### config.mk
export PLATFORM = ihp-sg13g2
export DESIGN_NAME = traffic_phase_controller
export DESIGN_NICKNAME = d
export VERILOG_FILES = /design/src/rtl/traffic_pkg.sv /design/src/rtl/tick_prescaler.sv /design/src/rtl/traffic_phase_controller.sv
export SDC_FILE = /design/constraint.sdc
export NUM_CORES = 1
export LEC_CHECK = 0
export BUFFER_PORTS_ARGS = -buffer_cell sg13g2_buf_4
export CELL_PAD_IN_SITES_DETAIL_PLACEMENT = 0
export CELL_PAD_IN_SITES_GLOBAL_PLACEMENT = 1
export CORE_UTILIZATION = 39
export DETAILED_ROUTE_END_ITERATION = 7
export PLACE_DENSITY = 0.86
export SLEW_MARGIN = 30
export SYNTH_ARGS = -nofsm -noshare
export SYNTH_HDL_FRONTEND = slang
export SYNTH_SLANG_ARGS = --single-unit
### constraint.sdc
create_clock -name clk -period 1.2 [get_ports clk]
set_input_delay 0.24 -clock clk [delete_from_list [all_inputs] [get_ports clk]]
set_output_delay 0.24 -clock clk [all_outputs]
set_load 0.01 [all_outputs]
### src/rtl/traffic_pkg.sv
// Shared definitions for the two-road traffic-light phase sequencer.
//   phase_e  : state codes, also driven out on the phase port
//   dir_e    : which road gets the next green after an all-red clearance
//   LAMP_*   : {R,Y,G} one-hot lamp codes
//   ns_lamp / ew_lamp : lamp head value for a given phase
package traffic_pkg;

  typedef enum logic [2:0] {
    NS_G      = 3'd0,
    NS_Y      = 3'd1,
    ALL_RED   = 3'd2,
    EW_G      = 3'd3,
    EW_Y      = 3'd4,
    PED_WALK  = 3'd5,
    EMERGENCY = 3'd6
  } phase_e;

  typedef enum logic {
    DIR_NS = 1'b0,
    DIR_EW = 1'b1
  } dir_e;

  localparam logic [2:0] LAMP_R = 3'b100;
  localparam logic [2:0] LAMP_Y = 3'b010;
  localparam logic [2:0] LAMP_G = 3'b001;

  function automatic logic [2:0] ns_lamp(input phase_e p);
    case (p)
      NS_G:    return LAMP_G;
      NS_Y:    return LAMP_Y;
      default: return LAMP_R;
    endcase
  endfunction

  function automatic logic [2:0] ew_lamp(input phase_e p);
    case (p)
      EW_G:    return LAMP_G;
      EW_Y:    return LAMP_Y;
      default: return LAMP_R;
    endcase
  endfunction

endpackage

### src/rtl/tick_prescaler.sv
// Divides clk into single-cycle phase ticks.
//   clk  : system clock
//   rst  : synchronous active-high reset, clears the divider
//   en   : 1 = divider advances, 0 = divider frozen (no ticks)
//   tick : one-cycle pulse every TICK_DIV enabled clk cycles
module tick_prescaler #(
  parameter int TICK_DIV = 4
) (
  input  logic clk,
  input  logic rst,
  input  logic en,
  output logic tick
);

  localparam int PW = (TICK_DIV > 1) ? $clog2(TICK_DIV) : 1;
  localparam logic [PW-1:0] LAST = PW'(TICK_DIV - 1);

  logic [PW-1:0] cnt_q;
  logic [PW-1:0] cnt_d;

  always_comb begin
    cnt_d = cnt_q;
    if (en) begin
      cnt_d = (cnt_q == LAST) ? '0 : cnt_q + PW'(1);
    end
  end

  always_ff @(posedge clk) begin
    if (rst) begin
      cnt_q <= '0;
    end else begin
      cnt_q <= cnt_d;
    end
  end

  assign tick = en && (cnt_q == LAST);

endmodule

### src/rtl/traffic_phase_controller.sv
// Two-road (NS/EW) traffic-light phase sequencer with pedestrian service
// and emergency all-red override. All outputs are registered.
//   clk, rst  : system clock, synchronous active-high reset
//   en        : 1 = phase ticks advance, 0 = prescaler and timer frozen
//   ped_req   : pedestrian button (any pulse width, latched)
//   emg       : emergency request (level)
//   ns_light  : NS head {R,Y,G} one-hot
//   ew_light  : EW head {R,Y,G} one-hot
//   ped_walk  : walk lamp, high only in PED_WALK
//   phase     : current state code (traffic_pkg::phase_e)
//   remaining : ticks left in the current phase minus 1
import traffic_pkg::*;

module traffic_phase_controller #(
  parameter int TICK_DIV = 4,
  parameter int GREEN_T  = 8,
  parameter int YELLOW_T = 3,
  parameter int ALLRED_T = 1,
  parameter int PED_T    = 5,
  parameter int CNT_W    = 8
) (
  input  logic             clk,
  input  logic             rst,
  input  logic             en,
  input  logic             ped_req,
  input  logic             emg,
  output logic [2:0]       ns_light,
  output logic [2:0]       ew_light,
  output logic             ped_walk,
  output logic [2:0]       phase,
  output logic [CNT_W-1:0] remaining
);

  localparam logic [CNT_W-1:0] GREEN_LD  = CNT_W'(GREEN_T - 1);
  localparam logic [CNT_W-1:0] YELLOW_LD = CNT_W'(YELLOW_T - 1);
  localparam logic [CNT_W-1:0] ALLRED_LD = CNT_W'(ALLRED_T - 1);
  localparam logic [CNT_W-1:0] PED_LD    = CNT_W'(PED_T - 1);

  logic tick;

  phase_e           state_q, state_d;
  logic [CNT_W-1:0] rem_q, rem_d;
  dir_e             dir_q, dir_d;
  logic             ped_q, ped_d;
  logic [2:0]       ns_light_q, ns_light_d;
  logic [2:0]       ew_light_q, ew_light_d;
  logic             ped_walk_q, ped_walk_d;
  logic             expire;

  tick_prescaler #(
    .TICK_DIV (TICK_DIV)
  ) u_prescaler (
    .clk  (clk),
    .rst  (rst),
    .en   (en),
    .tick (tick)
  );

  always_comb begin
    state_d = state_q;
    dir_d   = dir_q;
    rem_d   = rem_q;
    expire  = tick && (rem_q == '0);
    // PED_WALK ignores the button; the walk it would request is being served.
    ped_d   = ped_q | (ped_req && (state_q != PED_WALK));
    if (tick && (rem_q != '0)) begin
      rem_d = rem_q - CNT_W'(1);
    end

    case (state_q)
      NS_G: begin
        // Emergency cuts green short immediately, but still via yellow.
        if (emg || expire) begin
          state_d = NS_Y;
          rem_d   = YELLOW_LD;
        end
      end
      EW_G: begin
        if (emg || expire) begin
          state_d = EW_Y;
          rem_d   = YELLOW_LD;
        end
      end
      NS_Y: begin
        if (expire) begin
          state_d = ALL_RED;
          rem_d   = ALLRED_LD;
          dir_d   = DIR_EW;
        end
      end
      EW_Y: begin
        if (expire) begin
          state_d = ALL_RED;
          rem_d   = ALLRED_LD;
          dir_d   = DIR_NS;
        end
      end
      ALL_RED: begin
        if (expire) begin
          if (emg) begin
            state_d = EMERGENCY;
            rem_d   = '0;
          end else if (ped_q) begin
            state_d = PED_WALK;
            rem_d   = PED_LD;
            ped_d   = 1'b0;
          end else if (dir_q == DIR_NS) begin
            state_d = NS_G;
            rem_d   = GREEN_LD;
          end else begin
            state_d = EW_G;
            rem_d   = GREEN_LD;
          end
        end
      end
      PED_WALK: begin
        if (expire) begin
          if (emg) begin
            state_d = EMERGENCY;
            rem_d   = '0;
          end else if (dir_q == DIR_NS) begin
            state_d = NS_G;
            rem_d   = GREEN_LD;
          end else begin
            state_d = EW_G;
            rem_d   = GREEN_LD;
          end
        end
      end
      EMERGENCY: begin
        // Held without ticks; release always passes through a full clearance.
        rem_d = '0;
        if (!emg) begin
          state_d = ALL_RED;
          rem_d   = ALLRED_LD;
        end
      end
      default: begin
        state_d = ALL_RED;
        rem_d   = ALLRED_LD;
      end
    endcase

    ns_light_d = ns_lamp(state_d);
    ew_light_d = ew_lamp(state_d);
    ped_walk_d = (state_d == PED_WALK);
  end

  always_ff @(posedge clk) begin
    if (rst) begin
      state_q    <= ALL_RED;
      rem_q      <= ALLRED_LD;
      dir_q      <= DIR_NS;
      ped_q      <= 1'b0;
      ns_light_q <= LAMP_R;
      ew_light_q <= LAMP_R;
      ped_walk_q <= 1'b0;
    end else begin
      state_q    <= state_d;
      rem_q      <= rem_d;
      dir_q      <= dir_d;
      ped_q      <= ped_d;
      ns_light_q <= ns_light_d;
      ew_light_q <= ew_light_d;
      ped_walk_q <= ped_walk_d;
    end
  end

  assign ns_light  = ns_light_q;
  assign ew_light  = ew_light_q;
  assign ped_walk  = ped_walk_q;
  assign phase     = state_q;
  assign remaining = rem_q;

endmodule
==> results of run 1 <==
registers in the layout (all words and copies together) (netlist names):
| signal | cells |
|---|---|
| ew_light | 3 |
| dir_q | 1 |
| ped_q | 1 |
| u_prescaler.cnt_q | 2 |
| ped_walk | 1 |
| ns_light | 3 |
| phase | 3 |
| remaining | 8 |
worst max-delay path by stage:
stage	cells past startpoint	startpoint	endpoint	slack, ns
3_3_place_gp	8	en	ew_light[2]	-0.12
2_1_floorplan	7	en	ew_light[0]	0.02
4_1_cts	8	u_prescaler.cnt_q[0]	ew_light[2]	-0.008
5_1_grt	8	u_prescaler.cnt_q[0]	ns_light[2]	-0.16
6_report	7	remaining[2]	ns_light[2]	-0.07
3_5_place_dp	9	en	ew_light[2]	-0.14
cell families after synthesis:
group | Yosys count | share of synthesized area
AO/OA/AOI/OAI | 28 | 0.118
XOR/XNOR | 5 | 0.0312
buffers and inverters | 12 | 0.0390
flip-flops | 22 | 0.463
other | 1 | 0.00312
AND/OR/NAND/NOR | 84 | 0.346
worst max-delay path, delay by kind of cell, from the launching register on:
kind / cells / cell delay, ns
and+or+nand+nor: 4 / 0.65
buffers and inverters: 2 / 0.20
DFF: 1 / 0.18
AOI/OAI and AO/OA: 1 / 0.13
what timing repair did:
action,4_1_cts,5_1_grt
pin swaps,5,10
endpoints found under the setup margin,9,17
setup buffers,3,8
gates resized for setup,3,10
hold buffers,0,0
synth_stat cells:
| cell | count |
|---|---|
| a221oi_1 | 3 |
| buf_4 | 1 |
| nor2b_1 | 3 |
| and3_2 | 1 |
| nand4_1 | 3 |
| or2_2 | 2 |
| dfrbpq_1 | 22 |
| or3_1 | 2 |
| nand2_2 | 1 |
| and2_1 | 5 |
| or2_1 | 4 |
| xor2_1 | 3 |
| nand2b_1 | 3 |
| buf_2 | 3 |
| inv_1 | 5 |
| o21ai_1 | 12 |
| nor2_1 | 19 |
| a21oi_1 | 11 |
| nor4_1 | 5 |
| nor3_2 | 2 |
| nor3_1 | 4 |
| buf_1 | 3 |
| or3_2 | 1 |
| nor4_2 | 2 |
| nand3_1 | 8 |
| and3_1 | 2 |
| nand3b_1 | 3 |
| xnor2_1 | 2 |
| tiehi | 1 |
| nand2_1 | 13 |
| and4_1 | 1 |
| a22oi_1 | 2 |
power by group through the flow:
stage | clock network [mW] | registers, mW | logic [mW]
detailed placement | 0 | 1.09 | 0.353
finish | 0.327 | 1.08 | 0.421
CTS | 0.346 | 1.08 | 0.366
global route | 0.375 | 1.08 | 0.461
floorplan | 0 | 1.09 | 0.202
global placement | 0 | 1.09 | 0.346
cell type report:
cell class              instances  area [um^2]  share of cell area
clock buffers                   5         72.6              0.0221
clock inverters                 2         10.9             0.00332
inverters                       5         27.2             0.00831
multi-input cells             117         1210               0.369
flip-flops and latches         22         1080               0.329
tie cells                      22          160              0.0487
repair buffers                 73          719               0.219
layer usage:
layer   routed length, um  GRT usage  up-vias
Metal1                  -          -      718
Metal3               2000     0.0806       37
Metal2               2610      0.154      587
Metal5                  0          0        -
Metal4                232          0        0
per-stage QoR:
step / worst slack, ns / cells / area [um^2]
after CTS: -0.00831 / 238 / 3160
final: -0.0706 / 246 / 3280
after global placement: -0.121 / 228 / 3040
after floorplan: 0.0185 / 173 / 2480
after global routing: -0.155 / 246 / 3280
after detailed placement: -0.140 / 228 / 3040
==> impl_metrics.ini, run 1 <==
[outcome]
run_status = finished with violations
violations = setup timing

[min_path]
min_path_cells = 2
path_type_of_the_worst_min_delay_path = in2reg
worst_hold_path.endpoint = ns_light[0]
hp-start = rst

[critical_path]
worst-r2r-cell-count = 7
setup.worst_path.start_class = flop
critPathMaxFanout = 4
worstSetupPathType = reg2reg
worst-endpoint-arrival_ns = 1.35
worst_reg2reg_path_endpoint = ns_light[2]
timing.critical_path.cells = or2_2 -> or3_1 -> buf_1 -> o21ai_1 -> nand3_1 -> buf_2 -> or3_1
r2r_slack_ns = -0.07
cpPeakStageDelay_ns = 0.19
crit-reg2reg-launch = remaining[2]
worst_path_most_repeated_cell = or3_1
endpoint_kind = flop
slowest_stage = or3_1
worst_ep_required_time_ns = 1.28

[clocking]
cts_tree = built
h_tree_depth_reported_by_cts = 2
cts.clk_slew.worst_paths_ns = 0.05
cts_sinks = 22
insertion_delay_ns = 0.20
clock_path_buffers = 2
cts_made_buffers = 5
ctsRootBufferMaster = buf_4

[synth]
ys_seq_area_frac = 0.463
netlist-cell-type-count = 32
synth_area_leaders = dfrbpq_1, nor2_1, o21ai_1, a21oi_1, nand2_1
synth_top_area_frac = 0.463
yosys_warnings = 1
synth_seq_cells = 22
synth_area_leader_cell = dfrbpq_1
synth_cells = 152
netlist_area_mm2 = 0.00233
syn-mean-instance-area_um2 = 15.3

[routing]
drt-pass1-iter-count = 4
vias_per_cell = 5.46
via_count = 1342
detail_route.drc_violations = 0
antenna_violating_nets_post_route = 0
drtIter0Drc = 148
routed_wirelength_um = 4840
wl_per_cell_um = 19.7

[pwr]
power.static_leakage_nw = 175
cellInternalPower_mw = 1.42
p_comb_frac = 0.231
power.share.clock = 0.180
vdd_drop_max_uv = 6940
cellPowerDensity_mw_per_mm2 = 557
power.switching_fraction = 0.222
switching_power_mw = 0.405
p_seq_frac = 0.590
totalPowerFinal_mw = 1.82

[timing]
final_hold_viol_count = 0
worst_pin_slew_ns = 0.225
grt_setup_unrepaired = true
finalClockSkew_ns = 0.00871
period_needed_ns = 1.27
fin_crit_sh = 1.06
setup-violations-final = 7
number_of_max_fanout_violations_in_the_final_report = 0
final.setup.worst_slack_ns = -0.0706
slew_headroom = 0.910
hold_slack_ns = 0.226
max_freq_mhz = 787
setup_total_negative_slack_ns = -0.232
maxSlewViolCount = 0

[floorplanning]
floorplan.core_area_mm2 = 0.00581
rows = 20
die_area_mm2 = 0.0126
die_height_um = 112
tapcell.inserted = 0
starting_density_of_the_core = 0.401
design.portCount = 23
floorplan_die_width_um = 112

[global_route]
grt_overflow = 0
grt_first_pass_wirelength_um = 7920
grt_pass1_vias = 1349
grt_start_max_net_pins = 9
grt_usage = 0.0564
grt_antenna_before_repair = 0

[finish]
mostFrequentLayoutCells = buf_1, buf_4, dfrbpq_1, tiehi, nor2_1
area.growth.synth_to_final_pct = 40.9
most_frequent_standard_cell_in_the_layout_excluding_fill_and_tap_cells = buf_1
num-fill-cells = 334
num_antenna_cells = 0
finalNetCount = 251
final_core_util = 0.564
post_route_cells_drive_above_1_share = 0.215

[place]
gp_congestion = 0.455
count_of_input_and_output_buffers = 22
place_hpwl_um = 3710

[flow_run]
cap_viol_max_count = 0
Note: power is estimated with default switching activity, not from simulation.
==> run 2, diff against run 1 <==
--- a/config.mk
+++ b/config.mk
@@ -10,7 +10,7 @@
 export CELL_PAD_IN_SITES_GLOBAL_PLACEMENT = 1
 export CORE_UTILIZATION = 39
 export DETAILED_ROUTE_END_ITERATION = 7
-export PLACE_DENSITY = 0.86
+export PLACE_DENSITY = 0.76
 export SLEW_MARGIN = 30
 export SYNTH_ARGS = -nofsm -noshare
 export SYNTH_HDL_FRONTEND = slang
==> impl_metrics.ini, run 2 (synthesis gave the netlist of run 1 again) <==
[critical_path]
setup.worst_path.start_class = flop
worst_ep_required_time_ns = 1.27
cpPeakStageDelay_ns = 0.20
worst_reg2reg_path_endpoint = ns_light[2]
slowest_stage = dfrbpq_2
endpoint_kind = flop
worst-endpoint-arrival_ns = 1.34
crit-reg2reg-launch = u_prescaler.cnt_q[1]
critPathLaunch = u_prescaler.cnt_q[1]
critPathMaxFanout = 6
timing.critical_path.cells = nand3_1 -> buf_1 -> nor4_2 -> and3_1 -> nor3_2 -> and3_2 -> or3_1
r2r_slack_ns = -0.07
worstSetupPathType = reg2reg
endpoint = ns_light[2]
worst-r2r-cell-count = 7

[timing]
maxSlewViolCount = 0
final.setup.worst_slack_ns = -0.0686
hold_slack_ns = 0.230
fin_crit_sh = 1.06
finalClockSkew_ns = 0.0127
grt_setup_unrepaired = true
period_needed_ns = 1.27
number_of_max_fanout_violations_in_the_final_report = 0
setup-violations-final = 9
worst_pin_slew_ns = 0.251
max_freq_mhz = 788
final_hold_viol_count = 0
slew_headroom = 0.900

[global_route]
grt_usage = 0.0580
grt_pass1_vias = 1386
grt_overflow = 0
grt_first_pass_wirelength_um = 8150
grt_start_max_net_pins = 9
grt_antenna_before_repair = 0

[clocking]
cts_sinks = 22
clock_path_buffers = 2
insertion_delay_ns = 0.20
cts_hold_fix_bufs = 0
h_tree_depth_reported_by_cts = 2
cts_tree = built
ctsRootBufferMaster = buf_4
cts.clk_slew.worst_paths_ns = 0.05
cts_made_buffers = 5

[floorplanning]
floorplan_die_width_um = 112
die_height_um = 112
tapcell.inserted = 0
rows = 20
floorplan.core_area_mm2 = 0.00581
starting_density_of_the_core = 0.401
design.portCount = 23
die_area_mm2 = 0.0126

[place]
gp_congestion = 0.473
dp_slack_ns = -0.197
count_of_input_and_output_buffers = 22
place_hpwl_um = 3800
dp.cells = 229

[routing]
drt-pass1-iter-count = 4
detail_route.drc_violations = 0
drtIter0Drc = 103
wl_per_cell_um = 20.0
routed_wirelength_um = 4890
route.metal4.wl_um = 292
vias_per_cell = 5.37
via_count = 1311
metal3_wirelength_from_detailed_routing_um = 2000
highest_routed_layer = Metal5
routedLengthmetal2_um = 2580
antenna_violating_nets_post_route = 0

[pwr]
vdd_drop_max_uv = 2500
cellPowerDensity_mw_per_mm2 = 552
power.static_leakage_nw = 173

[finish]
largest_reg_flops = 8
most_frequent_standard_cell_in_the_layout_excluding_fill_and_tap_cells = buf_1
post_route_cells_drive_above_1_share = 0.209
mostFrequentLayoutCells = buf_1, buf_4, tiehi
num_antenna_cells = 0
finalNetCount = 249
area.growth.synth_to_final_pct = 40.1
final_cells = 244

[flow_run]
cap_viol_max_count = 0

[outcome]
violations = setup timing
run_status = finished with violations

[min_path]
path_type_of_the_worst_min_delay_path = in2reg
hp-start = ped_req
## run 2: cell count changes in the layout (fill, tap and decap cells not counted), sizes merged
cell / before / now
buf: 78 / 76
## run 2: where the power goes
group	switching, mW	internal (mW)
clock network	0.172	0.159
registers	0.0300	1.06
logic	0.197	0.185
## run 2: per-stage QoR
stage                     setup TNS [ns]  utilization  cell area, um^2  total power [mW]
after floorplan                        0            -             2480              1.30
after global placement             -2.23        0.523             3040              1.44
after detailed placement           -2.63        0.523             3040              1.45
after CTS                         -0.122        0.557             3240              1.80
after global routing               -1.71        0.561             3260              1.89
final                             -0.333        0.561             3260              1.80
## run 2: repair_timing
| action | in CTS | in global routing |
|---|---|---|
| setup endpoints to repair | 16 | 20 |
| setup buffers | 6 | 4 |
| pin swaps | 11 | 11 |
| resized for setup | 11 | 2 |
## run 2: how the worst min path moves through the flow
stage | endpoint | slack (ns) | cells after the start
finish | ped_q | 0.23 | 3
global route | ped_q | 0.23 | 3
CTS | ped_q | 0.23 | 3
detailed placement | remaining[7] | 0.31 | 2
global placement | remaining[7] | 0.29 | 2
floorplan | remaining[7] | 0.29 | 2
## run 2: final cells by class
type,count,area [um^2]
Clock buffer,5,72.6
Clock inverter,2,10.9
Fill cell,345,2550
Inverter,5,27.2
Multi-Input combinational cell,117,1200
Sequential cell,22,1080
Tie cell,22,160
Timing Repair Buffer,71,706
## run 2: critical path: cells and delay by family (launching register included)
family	cells	cell delay [ns]
flip-flops	1	0.20
buffers and inverters	1	0.13
AND/OR/NAND/NOR	6	0.82
## run 2: routing by layer
layer,up-vias,track usage
Metal5,-,0
Metal4,2,0.00193
Metal3,49,0.0870
Metal2,549,0.151
Metal1,711,-
==> run 3, diff against run 2 <==
--- a/config.mk
+++ b/config.mk
@@ -11,6 +11,7 @@
 export CORE_UTILIZATION = 39
 export DETAILED_ROUTE_END_ITERATION = 7
 export PLACE_DENSITY = 0.76
+export SETUP_SLACK_MARGIN = 0.2
 export SLEW_MARGIN = 30
 export SYNTH_ARGS = -nofsm -noshare
 export SYNTH_HDL_FRONTEND = slang
==> impl_metrics.ini, run 3 (synthesis gave the netlist of run 1 again) <==
[finish]
largest_reg_flops = 8
num-fill-cells = 339
finalNetCount = 250
seqCellArea_mm2 = 0.00108
num_antenna_cells = 0
final_cells = 245
fin_area_mm2 = 0.00337
post_route_cells_drive_above_1_share = 0.306
area.growth.synth_to_final_pct = 44.9
multi_input_area_mm2 = 0.00126
most_frequent_standard_cell_in_the_layout_excluding_fill_and_tap_cells = buf_1
mostFrequentLayoutCells = buf_1, buf_4, tiehi

[routing]
drtIter0Drc = 107
detail_route.drc_violations = 0
via_count = 1320
antenna_violating_nets_post_route = 0
vias_per_cell = 5.39
drt-pass1-iter-count = 4
wl_per_cell_um = 20.6
routed_wirelength_um = 5050

[floorplanning]
rows = 20
design.portCount = 23
die_area_mm2 = 0.0126
tapcell.inserted = 0
floorplan_die_width_um = 112
floorplan.core_area_mm2 = 0.00581
starting_density_of_the_core = 0.401
die_height_um = 112

[pwr]
cellPowerDensity_mw_per_mm2 = 553
totalPowerFinal_mw = 1.86
vdd_drop_max_uv = 4400
power.static_leakage_nw = 169

[clocking]
cts_sinks = 22
cts_hold_fix_bufs = 0
insertion_delay_ns = 0.19
ctsRootBufferMaster = buf_4
clock_path_buffers = 2
cts.clk_slew.worst_paths_ns = 0.05
h_tree_depth_reported_by_cts = 2
cts_tree = built
cts_made_buffers = 5

[timing]
number_of_max_fanout_violations_in_the_final_report = 0
worst_pin_slew_ns = 0.234
hold_slack_ns = 0.204
maxSlewViolCount = 0
slew_headroom = 0.907
setup-violations-final = 10
fin_crit_sh = 1.03
setup_total_negative_slack_ns = -0.165
max_freq_mhz = 807
final.setup.worst_slack_ns = -0.0389
finalClockSkew_ns = 0.00692
grt_setup_unrepaired = true
period_needed_ns = 1.24
final_hold_viol_count = 0

[critical_path]
critPathMaxFanout = 4
worst-endpoint-arrival_ns = 1.31
worstSetupPathType = reg2reg
setup.worst_path.start_class = flop
endpoint_kind = flop
worst_ep_required_time_ns = 1.27

[global_route]
grt_antenna_before_repair = 0
grt_pass1_vias = 1412
grt_start_max_net_pins = 9
grt_usage = 0.0593
grt_first_pass_wirelength_um = 8290
grt_overflow = 0

[flow_run]
cap_viol_max_count = 0

[min_path]
path_type_of_the_worst_min_delay_path = in2reg

[place]
place_hpwl_um = 3790
gp_congestion = 0.467
count_of_input_and_output_buffers = 22
dp.cells = 227
dpl_cell_area_mm2 = 0.00306

[outcome]
violations = setup timing
run_status = finished with violations
[run 3: cell types whose count changed in the layout (fill, tap and decap cells not counted), moves of 2 or more]
cell,before,now
buf_1,43,33
buf_2,4,12
nor2_1,19,15
nor2_2,0,4
a21oi_1,9,7
a21oi_2,2,4
buf_4,28,30
nand2_1,13,11
nand2_2,1,3
[run 3: worst max-delay path, cell delays in order, from the launching register on]
cell,delay [ns]
dfrbpq_1,0.18
or2_2,0.16
nor3_2,0.17
buf_1,0.11
nand4_1,0.11
and3_2,0.16
nor4_2,0.17
a21oi_1,0.06
[run 3: what timing repair did]
item,CTS,global route
endpoints found under the setup margin,20,21
gates resized for setup,22,9
setup buffers,7,4
pin swaps,16,8
[run 3: layout make-up]
class | instances | share of cell area
Multi-Input combinational cell | 117 | 0.373
Clock buffer | 5 | 0.0215
Inverter | 5 | 0.00862
Timing Repair Buffer | 72 | 0.225
Sequential cell | 22 | 0.321
Clock inverter | 2 | 0.00323
Tie cell | 22 | 0.0474
[run 3: routing by layer]
layer | track usage | routed length (um) | vias up
Metal4 | 0 | 171 | 0
Metal1 | - | - | 715
Metal2 | 0.163 | 2910 | 575
Metal5 | 0 | 0 | -
Metal3 | 0.0844 | 1960 | 30
[run 3: path summary, 6_finish.rpt]
path                     start          end  slack, ns  cells after the start
setup / recovery  remaining[1]  ew_light[2]      -0.04                      7
hold / removal             rst     ped_walk       0.20                      2
setup reg to reg  remaining[1]  ew_light[2]      -0.04                      7
hold reg to reg          dir_q        dir_q       0.35                      2
[run 3: power by group]
group	switching, mW	internal, mW
Clock	0.174	0.159
Combinational	0.216	0.230
Sequential	0.0281	1.06
[run 3: through the flow]
step,util,setup WS (ns)
2_1_floorplan,-,0.0316
3_3_place_gp,0.527,-0.177
3_5_place_dp,0.527,-0.140
4_1_cts,0.567,-0.0242
5_1_grt,0.580,-0.129
6_report,0.580,-0.0389
